`config.mk`:
```
export PLATFORM = asap7
export DESIGN_NAME = branch_resolve_unit
export DESIGN_NICKNAME = d
export VERILOG_FILES = /design/src/rtl/branch_resolve_unit.sv
export SDC_FILE = /design/constraint.sdc
export NUM_CORES = 1
export LEC_CHECK = 0
export BUFFER_PORTS_ARGS = -buffer_cell BUFx2_ASAP7_75t_R
export CORE_UTILIZATION = 55
export CORNER = TC
export DETAILED_ROUTE_END_ITERATION = 7
export GPL_ROUTABILITY_DRIVEN = 1
export PLACE_DENSITY = 0.83
export SKIP_CTS_REPAIR_TIMING = 1
export SLEW_MARGIN = 0
export SYNTH_ARGS = -nofsm -noshare
export SYNTH_HDL_FRONTEND = slang
export SYNTH_SLANG_ARGS = --single-unit
```
`constraint.sdc`:
```
# times in ps, capacitances in fF
create_clock -name clk -period 865 [get_ports clk]
set_input_delay 0 -clock clk [delete_from_list [all_inputs] [get_ports clk]]
set_output_delay 0 -clock clk [all_outputs]
set_load 2 [all_outputs]
```
`src/rtl/branch_resolve_unit.sv`:
```
// EX-stage branch resolution: carries each IF direction prediction through ID/EX,
// compares it with the EX outcome, and drives predictor training/rollback, flush/redirect and stats.
module branch_resolve_unit #(
  parameter int RECOVER_CYCLES = 2,
  parameter int STAT_WIDTH     = 16
) (
  input  logic                  clk,
  input  logic                  rst_n,
  input  logic                  pl_stall,
  input  logic                  pred_valid_if,
  input  logic                  pred_taken_if,
  input  logic [31:0]           pred_target_if,
  input  logic                  br_valid_ex,
  input  logic                  br_taken_ex,
  input  logic [31:0]           br_target_ex,
  input  logic [31:0]           pc_ex,
  output logic                  corrected_en,
  output logic                  corrected_result,
  output logic                  rollback_en_ex,
  output logic                  rollback_en_id,
  output logic                  prediction_result_branch_failed,
  output logic                  flush,
  output logic                  redirect_en,
  output logic [31:0]           redirect_pc,
  output logic [STAT_WIDTH-1:0] branch_cnt,
  output logic [STAT_WIDTH-1:0] miss_cnt
);

  localparam int CNT_W = (RECOVER_CYCLES > 1) ? $clog2(RECOVER_CYCLES) : 1;

  typedef enum logic {RUN, RECOVER} state_e;

  state_e                  state_q, state_d;
  logic [CNT_W-1:0]        cnt_q, cnt_d;
  logic                    id_vld_q, id_vld_d, ex_vld_q, ex_vld_d;
  logic                    id_taken_q, id_taken_d, ex_taken_q, ex_taken_d;
  logic [31:0]             id_target_q, id_target_d, ex_target_q, ex_target_d;
  logic [STAT_WIDTH-1:0]   branch_cnt_q, branch_cnt_d, miss_cnt_q, miss_cnt_d;
  logic                    resolve, mispredict, pred_taken;

  function automatic logic [STAT_WIDTH-1:0] sat_inc(input logic [STAT_WIDTH-1:0] v,
                                                    input logic                  en);
    if (en && (v != {STAT_WIDTH{1'b1}}))
      return v + 1'b1;
    return v;
  endfunction

  always_comb begin
    resolve    = rst_n && br_valid_ex && !pl_stall && (state_q == RUN);
    // An empty EX slot behaves as a not-taken prediction.
    pred_taken = ex_vld_q && ex_taken_q;
    mispredict = resolve && ((pred_taken != br_taken_ex) ||
                             (pred_taken && br_taken_ex && (ex_target_q != br_target_ex)));

    corrected_en                    = resolve && !mispredict;
    corrected_result                = br_taken_ex;
    rollback_en_ex                  = mispredict;
    rollback_en_id                  = mispredict && id_vld_q;
    prediction_result_branch_failed = mispredict && pred_taken;
    flush                           = mispredict;
    redirect_en                     = mispredict;
    redirect_pc                     = mispredict ? (br_taken_ex ? br_target_ex : pc_ex + 32'd4)
                                                 : 32'd0;
  end

  always_comb begin
    id_vld_d     = id_vld_q;
    id_taken_d   = id_taken_q;
    id_target_d  = id_target_q;
    ex_vld_d     = ex_vld_q;
    ex_taken_d   = ex_taken_q;
    ex_target_d  = ex_target_q;
    state_d      = state_q;
    cnt_d        = cnt_q;
    branch_cnt_d = sat_inc(branch_cnt_q, resolve);
    miss_cnt_d   = sat_inc(miss_cnt_q, mispredict);

    if (!pl_stall) begin
      ex_vld_d    = id_vld_q;
      ex_taken_d  = id_taken_q;
      ex_target_d = id_target_q;
      id_vld_d    = pred_valid_if && (state_q == RUN);
      id_taken_d  = pred_taken_if;
      id_target_d = pred_target_if;
      if (mispredict) begin
        id_vld_d = 1'b0;
        ex_vld_d = 1'b0;
      end
    end

    if (mispredict) begin
      state_d = RECOVER;
      cnt_d   = CNT_W'(RECOVER_CYCLES - 1);
    end else if (state_q == RECOVER && !pl_stall) begin
      if (cnt_q == '0)
        state_d = RUN;
      else
        cnt_d = cnt_q - 1'b1;
    end
  end

  always_ff @(posedge clk) begin
    if (!rst_n) begin
      state_q      <= RUN;
      cnt_q        <= '0;
      id_vld_q     <= 1'b0;
      ex_vld_q     <= 1'b0;
      branch_cnt_q <= '0;
      miss_cnt_q   <= '0;
    end else begin
      state_q      <= state_d;
      cnt_q        <= cnt_d;
      id_vld_q     <= id_vld_d;
      ex_vld_q     <= ex_vld_d;
      branch_cnt_q <= branch_cnt_d;
      miss_cnt_q   <= miss_cnt_d;
    end
  end

  // Slot payload is qualified by the valid bits, so it carries no reset.
  always_ff @(posedge clk) begin
    id_taken_q  <= id_taken_d;
    id_target_q <= id_target_d;
    ex_taken_q  <= ex_taken_d;
    ex_target_q <= ex_target_d;
  end

  assign branch_cnt = branch_cnt_q;
  assign miss_cnt   = miss_cnt_q;

endmodule

```
==> results of run 1 <==
[power breakdown]
| part | leakage (uW) | internal (uW) | switching (uW) | total, uW |
|---|---|---|---|---|
| logic | 0.0713 | 43.1 | 29.7 | 72.9 |
| clock network | 0.00335 | 49.9 | 52.2 | 102 |
| registers | 0.0231 | 149 | 7.16 | 156 |
| total | 0.0977 | 242 | 89.0 | 331 |
[worst min-delay path, stage by stage]
cell and delay [ps]:
BUFx2 13, BUFx3 42, NAND2x1 16, OA21x2 18
[cell usage after synthesis, types with 2 or more instances]
cell type / instances
OR2x2: 6
AND4x1: 24
BUFx6f: 2
NAND2x1: 72
OR3x1: 15
AND2x2: 44
DFFHQNx1: 102
OA22x2: 2
AOI21x1: 7
XOR2x2: 31
OR4x1: 10
INVx1: 78
OA21x2: 41
OA211x2: 38
AND3x1: 37
OA31x2: 2
NOR2x1: 6
XNOR2x2: 24
AND4x2: 2
OAI21x1: 12
BUFx2: 33
AO21x1: 44
BUFx3: 5
AO31x2: 2
AND5x1: 9
OR5x1: 4
[layer usage]
layer  vias to the layer above  wire length, um  global-route usage, %
M2                        3764              767                   25.2
M3                         485             1030                   19.5
M1                        2819                -                      -
M5                           2              115                   4.30
M7                           -                0                      0
M4                         100              201                   3.62
M6                           0                0                      0
[logic make-up after synthesis]
kind of cell | Yosys count
compound gates | 151
xor+xnor | 55
buf+inv | 119
flops | 102
simple gates | 238
[worst min-delay path by stage]
stage	start	endpoint	slack, ps	cells after the start
2_1_floorplan	pred_target_if[0]	id_target_q[0]	7	1
3_3_place_gp	pred_target_if[27]	id_target_q[27]	24	2
3_5_place_dp	pred_target_if[19]	id_target_q[19]	24	2
4_1_cts	pred_target_if[19]	id_target_q[19]	-55	2
5_1_grt	pl_stall	ex_target_q[15]	2	3
6_report	pl_stall	ex_target_q[15]	4	4
[registers in the layout, indices dropped and copies added (netlist names)]
register and count:
branch_cnt 16, cnt_q 1, ex_taken_q 1, ex_target_q 32, ex_vld_q 1, id_taken_q 1, id_target_q 32, id_vld_q 1
miss_cnt 16, state_q 1
[stage by stage]
step / area (um2) / total power [uW]
floorplan: 84.1 / 205
global placement: 96.3 / 220
detailed placement: 96.3 / 221
CTS: 99.3 / 317
global route: 109 / 339
finish: 109 / 331
[cell type report]
cell class,count,share of cell area [%]
well taps,90,2.40
repair buffers,313,20.9
clock inverters,4,0.972
flip-flops and latches,102,27.2
multi-input cells,444,43.6
clock buffers,12,1.82
inverters,79,3.18
==> run metrics, run 1 <==
status=finished clean; WP data arrival=495 ps; Die H=14.4 um; drt initial violations=227; Slew Limit Headroom=22.9%; Synth Cell Area=84.1 um2; H-tree Lvls=3; share of cells above drive strength 1=55.6%; Skew-Pair Late Insertion Delay=69 ps; Simple-Gate Fraction of Synth Area=26.8%; final setup TNS=0 ps; largest family of logic cells by synthesized area=simple AND/OR/NAND/NOR gates; kind of critical path=input port to primary output; Boundary Pins=174; WHS=3.80 ps; Post-Syn Nets=768; max incr delay on CP=131 ps; post-synthesis sequential area ratio=35.4%; Largest delay share family, worst path=buffers and inverters; Critical Path Sink Type=primary output; post-synthesis xor/xnor area fraction=10.5%; HP Class=input port to flop; Synth area leader=DFFHQNx1; unrepaired setup endpoints after global routing=no; f_max=2020 MHz; vias in the first global route=6008; largest net degree at the start of global routing=67; # port buffers=173; Synth Warn #=1; # diodes=0; Worst Path Buf+Inv=5; Top FF cell, synth=DFFHQNx1; syn_area_per_cell=0.126 um2; area of the multi-input gates=47.7 um2; die width=14.4 um; register bit total from synthesis=102; reg2reg path depth=7; Compound-Gate Fraction of Synth Area=19.5%; Fillers=689; Worst-path clk slew=31 ps; CP endpoint=redirect_pc[11]; Worst Path Max Fanout=40; Crit Reg-Reg Endpoint=cnt_q; first-pass GRT wire length=2860 um; CTS tree=done; Netlist cell types=39; Fin. Hold Viols=0; routed vias/inst=6.87; Initial Util=56.2%; synth top area cells=DFFHQNx1 (35%), NAND2x1 (7.5%), XOR2x2 (5.9%); Synth Instances=665; Die Area=206 um2; fin nets=1052; Rows=45; GP Congestion=0.596; minimum clock period=495 ps; CP dominant cell by count=BUFx2; Power Density=3030 mW/mm2; Adder-Cell Fraction of Synth Area=0%; r2r setup slk=483 ps; CTS sink cnt=102; most frequent cells in the layout=BUFx2 (311), DFFHQNx1 (102), INVx1 (77); Via Count=7170; Residual DRC=0; CP required=865 ps; Clock Path Buffers=2; critical path depth=9; sequential cell area=29.7 um2; Core Util, Final=73.2%; Num CTS Buffers=9; Cell Chain, Critical Path=BUFx2 -> BUFx3 -> INVx1 -> AND4x1 -> OA21x2 -> NAND2x2 -> INVx2 -> OA211x2 -> BUFx2; DP Worst Slack=405 ps; First-pass DRT Iterations=4; Global Route Usage Sum=10.7%; Worst Setup SP=pl_stall; setup ws final=370 ps; Synth async-reset ratio=0%; root buf cell=BUFx4; Yosys top cell area share=35.4%; post-route ant nets=0; nature of the critical path startpoint=input port; # placed instances=889; P_leak=0.0977 uW; area added between synthesis and finish=30.2%; worst vdd ir=1.38 mV; most common cell after layout, fill and taps aside=BUFx2; crit share post-route=57.2%; Max-Cap Viols=0; GRT overflow=0; drt wl/cell=2.02 um; slew at the pin closest to its max-slew limit=247 ps; startpoint of the worst-slack reg-to-reg timing path=ex_target_q[1]; Post-DP HPWL=1460 um; count of non-filler cells in the finished layout=1044; Core Region=150 um2; Slew Limit Fails=0; skew final=5.93 ps; final setup violation count=0; slowest cell on the critical path=INVx1; final wirelength=2110 um
No activity file was read; power rests on OpenSTA's default activity.
==> run 2: changes to the inputs <==
--- a/config.mk
+++ b/config.mk
@@ -5,12 +5,13 @@
 export SDC_FILE = /design/constraint.sdc
 export NUM_CORES = 1
 export LEC_CHECK = 0
+export ABC_AREA = 1
 export BUFFER_PORTS_ARGS = -buffer_cell BUFx2_ASAP7_75t_R
-export CORE_UTILIZATION = 55
+export CORE_UTILIZATION = 51
 export CORNER = TC
 export DETAILED_ROUTE_END_ITERATION = 7
 export GPL_ROUTABILITY_DRIVEN = 1
-export PLACE_DENSITY = 0.83
+export PLACE_DENSITY = 0.8
 export SKIP_CTS_REPAIR_TIMING = 1
 export SLEW_MARGIN = 0
 export SYNTH_ARGS = -nofsm -noshare
==> constraint.sdc (replaced) <==
# times in ps, capacitances in fF
create_clock -name clk -period 430 [get_ports clk]
set_input_delay 0 -clock clk [delete_from_list [all_inputs] [get_ports clk]]
set_output_delay 0 -clock clk [all_outputs]
set_load 2 [all_outputs]
==> run metrics, run 2 <==
status=finished clean; Boundary Pins=174 (unchanged); nature of the critical path startpoint=flop; Residual DRC=0 (unchanged); drt initial violations=154 (-32%); unrepaired setup endpoints after global routing=no; # port buffers=173 (unchanged); GRT overflow=0 (unchanged); Die Area=255 um2 (+23%); max incr delay on CP=62 ps (-69 ps); root buf cell=BUFx4; worst vdd ir=3.96 mV (+190%); M4 usage=4.34% (+0.72 points); Top FF cell, synth=DFFHQNx1; list of most frequent post-synthesis cells=DFFHQNx1 (102), NOR2x1 (89), AOI21x1 (85); Cell Chain, Critical Path=NOR2x1 -> NAND2x1 -> NOR3x1 -> NAND2x1 -> NOR3x1 -> AOI21x1 -> BUFx3 -> OAI21x1 -> AOI21x1 -> BUFx2; Netlist cell types=31 (-21%); M2 Use GR=22.3% (-2.9 points); Rows=51 (+13%); GP Congestion=0.589 (-1.2%); most frequent cells in the layout=BUFx2 (312), DFFHQNx1 (102), NOR2x1 (89); Post-DP HPWL=1680 um (+15%); largest net degree at the start of global routing=105 (+57%); Num CTS Buffers=9 (unchanged); share of cells above drive strength 1=46.6% (-8.9 points); Worst Path Max Fanout=22 (-45%); Post-Syn Nets=880 (+15%); Initial Util=51.8% (-4.4 points); syn_area_per_cell=0.128 um2 (+1.2%); dominant cell by count in the synthesized netlist=DFFHQNx1; Slew Limit Headroom=28.9% (+6.1 points); Largest delay share family, worst path=simple AND/OR/NAND/NOR gates; CTS sink cnt=102 (unchanged); Via Count=7632 (+6.4%); crit share post-route=89.2%; register bit total from synthesis=102 (unchanged); most common cell after layout, fill and taps aside=BUFx2; drt wl/cell=1.91 um (-5.4%); Max-Cap Viols=0 (unchanged); final wirelength=2250 um (+6.6%); Critical Path Sink Type=primary output; Area after DPL=112 um2 (+16%); f_max=2610 MHz; Worst Path Buf+Inv=2 (-3); slowest cell on the critical path=DFFHQNx1; M3 Wirelength=1110 um (+7.9%); CP required=430 ps (-435 ps); WP data arrival=384 ps (-111 ps); Core Region=192 um2 (+28%); Global Route Usage Sum=10.2% (-0.51 points); # diodes=0 (unchanged); Synth async-reset ratio=0% (unchanged); first-pass GRT wire length=3250 um (+13%); design area=126 um2 (+15%); First-pass DRT Iterations=4 (unchanged); minimum clock period=384 ps; P_leak=0.107 uW (+9.5%); Synth Instances=777 (+17%); slew at the pin closest to its max-slew limit=227 ps (-19.4 ps); Slew Limit Fails=0 (unchanged); skew final=6.83 ps (+0.893 ps); gr busiest metal=M2; WL M2=789 um (+2.9%); HP Class=input port to flop; area added between synthesis and finish=26.3%; final setup TNS=0 ps (unchanged); Synth Warn #=1 (unchanged); die width=16.0 um (+11%); post-route ant nets=0 (unchanged); H-tree Lvls=3 (unchanged); synth top area cells=DFFHQNx1 (30%), AOI21x1 (10%), XOR2x2 (8.2%); Skew-Pair Late Insertion Delay=70 ps (about the same); Clock Path Buffers=2 (unchanged); Yosys top cell area share=29.9% (-5.5 points); post-synthesis sequential area ratio=29.9% (-5.5 points); kind of critical path=flop to primary output; r2r setup slk=96 ps (-387 ps); Fin. Hold Viols=0 (unchanged); Die H=16.0 um (+11%); routed vias/inst=6.49 (-5.5%); fin nets=1172 (+11%); Synth area leader=DFFHQNx1; M3 usage=20.2% (+0.69 points); Power Density=5740 mW/mm2 (+89%); final setup violation count=0 (unchanged); Worst-path clk slew=33 ps (+2 ps); CTS tree=done; M4 routed wirelength=272 um (+35%); Synth Cell Area=99.4 um2 (+18%); Largest regs=ex_target_q: 32 flops, id_target_q: 32 flops; vias in the first global route=6619 (+10%)
## run 2: changes by cell type after synthesis, sizes merged, moves of 20 or more
cell,before,now
AND2,45,69
AOI21,7,85
INV,79,55
NAND3,2,25
NOR2,6,90
OA21,41,2
OA211,38,0
OAI21,12,42
XOR2,31,51
## run 2: worst paths after layout
| path | cells after the start | endpoint | from |
|---|---|---|---|
| setup reg to reg | 8 | branch_cnt[11] | branch_cnt[0] |
| hold / removal | 6 | id_vld_q | pred_valid_if |
| setup / recovery | 10 | redirect_pc[11] | ex_taken_q |
| hold reg to reg | 1 | ex_target_q[29] | id_target_q[29] |
## run 2: where the power goes
group	switching (uW)	internal, uW	total [uW]
clock	107	123	230
combinational	80.2	92.7	173
sequential	16.4	301	317
## run 2: per-stage QoR
stage / hold WS (ps) / power [uW] / util (%) / cells / setup slack (ps)
5_1_grt: 0.550 / 739 / 65.4 / 1176 / 22.9
2_1_floorplan: 7.45 / 441 / - / 777 / 132
3_3_place_gp: 23.9 / 475 / 58.5 / 1021 / 102
3_5_place_dp: 24.2 / 476 / 58.5 / 1021 / 96.9
4_1_cts: -56.4 / 695 / 60.1 / 1037 / 51.1
6_report: 3.14 / 720 / 65.4 / 1176 / 46.4
## run 2: metal layers
| layer | vias to the layer above | share of wire (%) |
|---|---|---|
| M1 | 3122 | - |
| M2 | 3999 | 35 |
| M3 | 418 | 49 |
| M4 | 93 | 12 |
| M5 | 0 | 3.6 |
| M6 | 0 | 0 |
| M7 | - | 0 |
## run 2: cells by family after synthesis
kind of cell	share of synthesized area (%)
AO/OA/AOI/OAI	21.1
XOR/XNOR	11.8
buffers and inverters	6.35
flip-flops	29.9
AND/OR/NAND/NOR	30.9
## run 2: area by class of cell
class	count	area (um2)
Multi-Input combinational cell	580	63.3
Inverter	55	2.60
Tap cell	102	2.97
Timing Repair Buffer	321	23.6
Clock inverter	3	0.802
Sequential cell	102	29.7
Fill cell	995	66.3
Clock buffer	13	2.43
## run 2: worst register-to-register path, stage by stage (launching register included)
cell	delay, ps
DFFHQNx1	72
NOR2x1	25
AND3x2	41
AND4x1	67
NAND3x2	38
NAND2x2	39
OAI21x1	16
BUFx2	22
NOR2x1	9
==> run 3: changes to the inputs <==
==> constraint.sdc (replaced) <==
# times in ps, capacitances in fF
create_clock -name clk -period 430 [get_ports clk]
set_input_delay 43 -clock clk [delete_from_list [all_inputs] [get_ports clk]]
set_output_delay 43 -clock clk [all_outputs]
set_load 2 [all_outputs]
==> run metrics, run 3 (same netlist as run 2, synthesis figures left out) <==
GRT overflow=0 (unchanged); drt wl/cell=1.97 um (+2.8%); Worst Path Max Fanout=25 (+14%); P_leak=0.0995 uW (-7.0%); root buf cell=BUFx4; Core Region=192 um2 (unchanged); Worst-path clk slew=32 ps (about the same); CP required=387 ps (-43 ps); vias in the first global route=6578 (-0.62%); M4 routed wirelength=263 um (-3.3%); HP Class=input port to flop; slew at the pin closest to its max-slew limit=224 ps (-3.58 ps); Initial Util=51.8% (unchanged); # diodes=0 (unchanged); Residual DRC=0 (unchanged); Power Density=5580 mW/mm2 (-2.6%); Global Route Usage Sum=10.1% (-0.13 points); Rows=51 (unchanged); f_max=2410 MHz (-7.7%); slowest cell on the critical path=DFFHQNx1; first-pass GRT wire length=3200 um (-1.6%); Die Area=255 um2 (unchanged); First-pass DRT Iterations=3 (-1); Slew Limit Headroom=30.1% (+1.1 points); Via Count=7188 (-5.8%); Fin. Hold Viols=0 (unchanged); crit share post-route=96.7% (+7.5 points); die width=16.0 um (unchanged); Critical Path Sink Type=primary output; Slew Limit Fails=0 (unchanged); Num CTS Buffers=9 (unchanged); WL M2=764 um (-3.2%); Skew-Pair Late Insertion Delay=69 ps (about the same); largest net degree at the start of global routing=105 (unchanged); most common cell after layout, fill and taps aside=BUFx2; Largest regs=ex_target_q: 32 flops, id_target_q: 32 flops; unrepaired setup endpoints after global routing=no; kind of critical path=flop to primary output; routed vias/inst=6.70 (+3.2%); Clock Path Buffers=2 (unchanged); final setup violation count=0 (unchanged); skew final=5.46 ps (-1.37 ps); Boundary Pins=174 (unchanged); Area after DPL=112 um2 (+0.29%); CTS tree=done; CTS sink cnt=102 (unchanged); status=finished clean; Post-DP HPWL=1670 um (-0.44%); Die H=16.0 um (unchanged); GP Congestion=0.570 (-3.3%); Max-Cap Viols=0 (unchanged); share of cells above drive strength 1=41.0% (-5.7 points); design area=118 um2 (-6.3%); final wirelength=2110 um (-6.2%); area added between synthesis and finish=18.4%; final setup TNS=0 ps (unchanged); # port buffers=173 (unchanged); WP data arrival=373 ps (-11 ps); minimum clock period=416 ps (+32.1 ps); Cell Chain, Critical Path=NOR2x1 -> NAND2x1 -> NOR3x1 -> NAND2x1 -> NOR3x1 -> AOI21x1 -> BUFx12 -> OAI21x1 -> AOI21x1 -> BUFx2; Overall Power=657 uW (-8.8%); M3 Wirelength=983 um (-11%); drt initial violations=182 (+18%); H-tree Lvls=3 (unchanged); nature of the critical path startpoint=flop; max incr delay on CP=63 ps (about the same); Core Util, Final=61.3% (-4.1 points); worst vdd ir=2.57 mV (-35%); fin nets=1070 (-8.7%); most frequent cells in the layout=BUFx2 (206), DFFHQNx1 (102), NOR2x1 (89); post-route ant nets=0 (unchanged)
-- run 3: cell types whose count changed in the layout (fill, tap and decap cells not counted) --
| cell | before | now |
|---|---|---|
| BUFx24 | 3 | 1 |
| BUFx2 | 312 | 206 |
| BUFx3 | 7 | 9 |
| CKINVDCx5p33 | 0 | 1 |
| BUFx10 | 1 | 2 |
| BUFx12 | 0 | 1 |
| CKINVDCx6p67 | 2 | 1 |
| BUFx4f | 0 | 1 |
-- run 3: worst paths after layout --
| path | startpoint | endpoint | slack [ps] | depth (start not counted) |
|---|---|---|---|---|
| setup reg to reg | branch_cnt[0] | branch_cnt[5] | 92 | 8 |
| hold reg to reg | id_target_q[29] | ex_target_q[29] | 50 | 1 |
| hold / removal | pred_target_if[22] | id_target_q[22] | 5 | 3 |
| setup / recovery | ex_taken_q | redirect_pc[11] | 14 | 10 |
-- run 3: worst max-delay path: cells and delay by family, from the launching register on --
kind,cells,cell delay [ps]
flops,1,63
buf+inv,2,59
simple gates,5,100
compound gates,3,61
-- run 3: per-stage QoR --
| stage | hold slack, ps | instances | worst slack, ps |
|---|---|---|---|
| floorplan | 50.5 | 777 | 128 |
| global placement | 53.0 | 1024 | 84.9 |
| detailed placement | 53.3 | 1024 | 84.1 |
| CTS | -13.0 | 1039 | 6.05 |
| global route | 0.196 | 1073 | 0.162 |
| finish | 5.22 | 1073 | 14.3 |
-- run 3: report_power, final --
part,leakage (uW),internal (uW),total (uW),switching [uW]
clock network,0.00285,85.9,187,101
registers,0.0230,301,317,16.4
logic,0.0736,78.5,153,74.0
total,0.0995,465,657,192
-- run 3: area by class of cell --
type / count / area [um2]
multi-input combinational: 580 / 63.3
clock inverter: 3 / 0.773
clock buffer: 12 / 1.76
inverter: 55 / 2.60
timing repair buffer: 219 / 16.4
tap: 102 / 2.97
fill: 1078 / 74.2
sequential: 102 / 29.7
-- run 3: metal layers --
layer / up-vias / part of all wire (%) / global-route usage [%]
M1: 2917 / - / -
M2: 3772 / 36 / 22.2
M3: 404 / 47 / 19.3
M4: 95 / 12 / 4.43
M5: 0 / 4.7 / 3.39
M6: 0 / 0 / 0
M7: - / 0 / 0
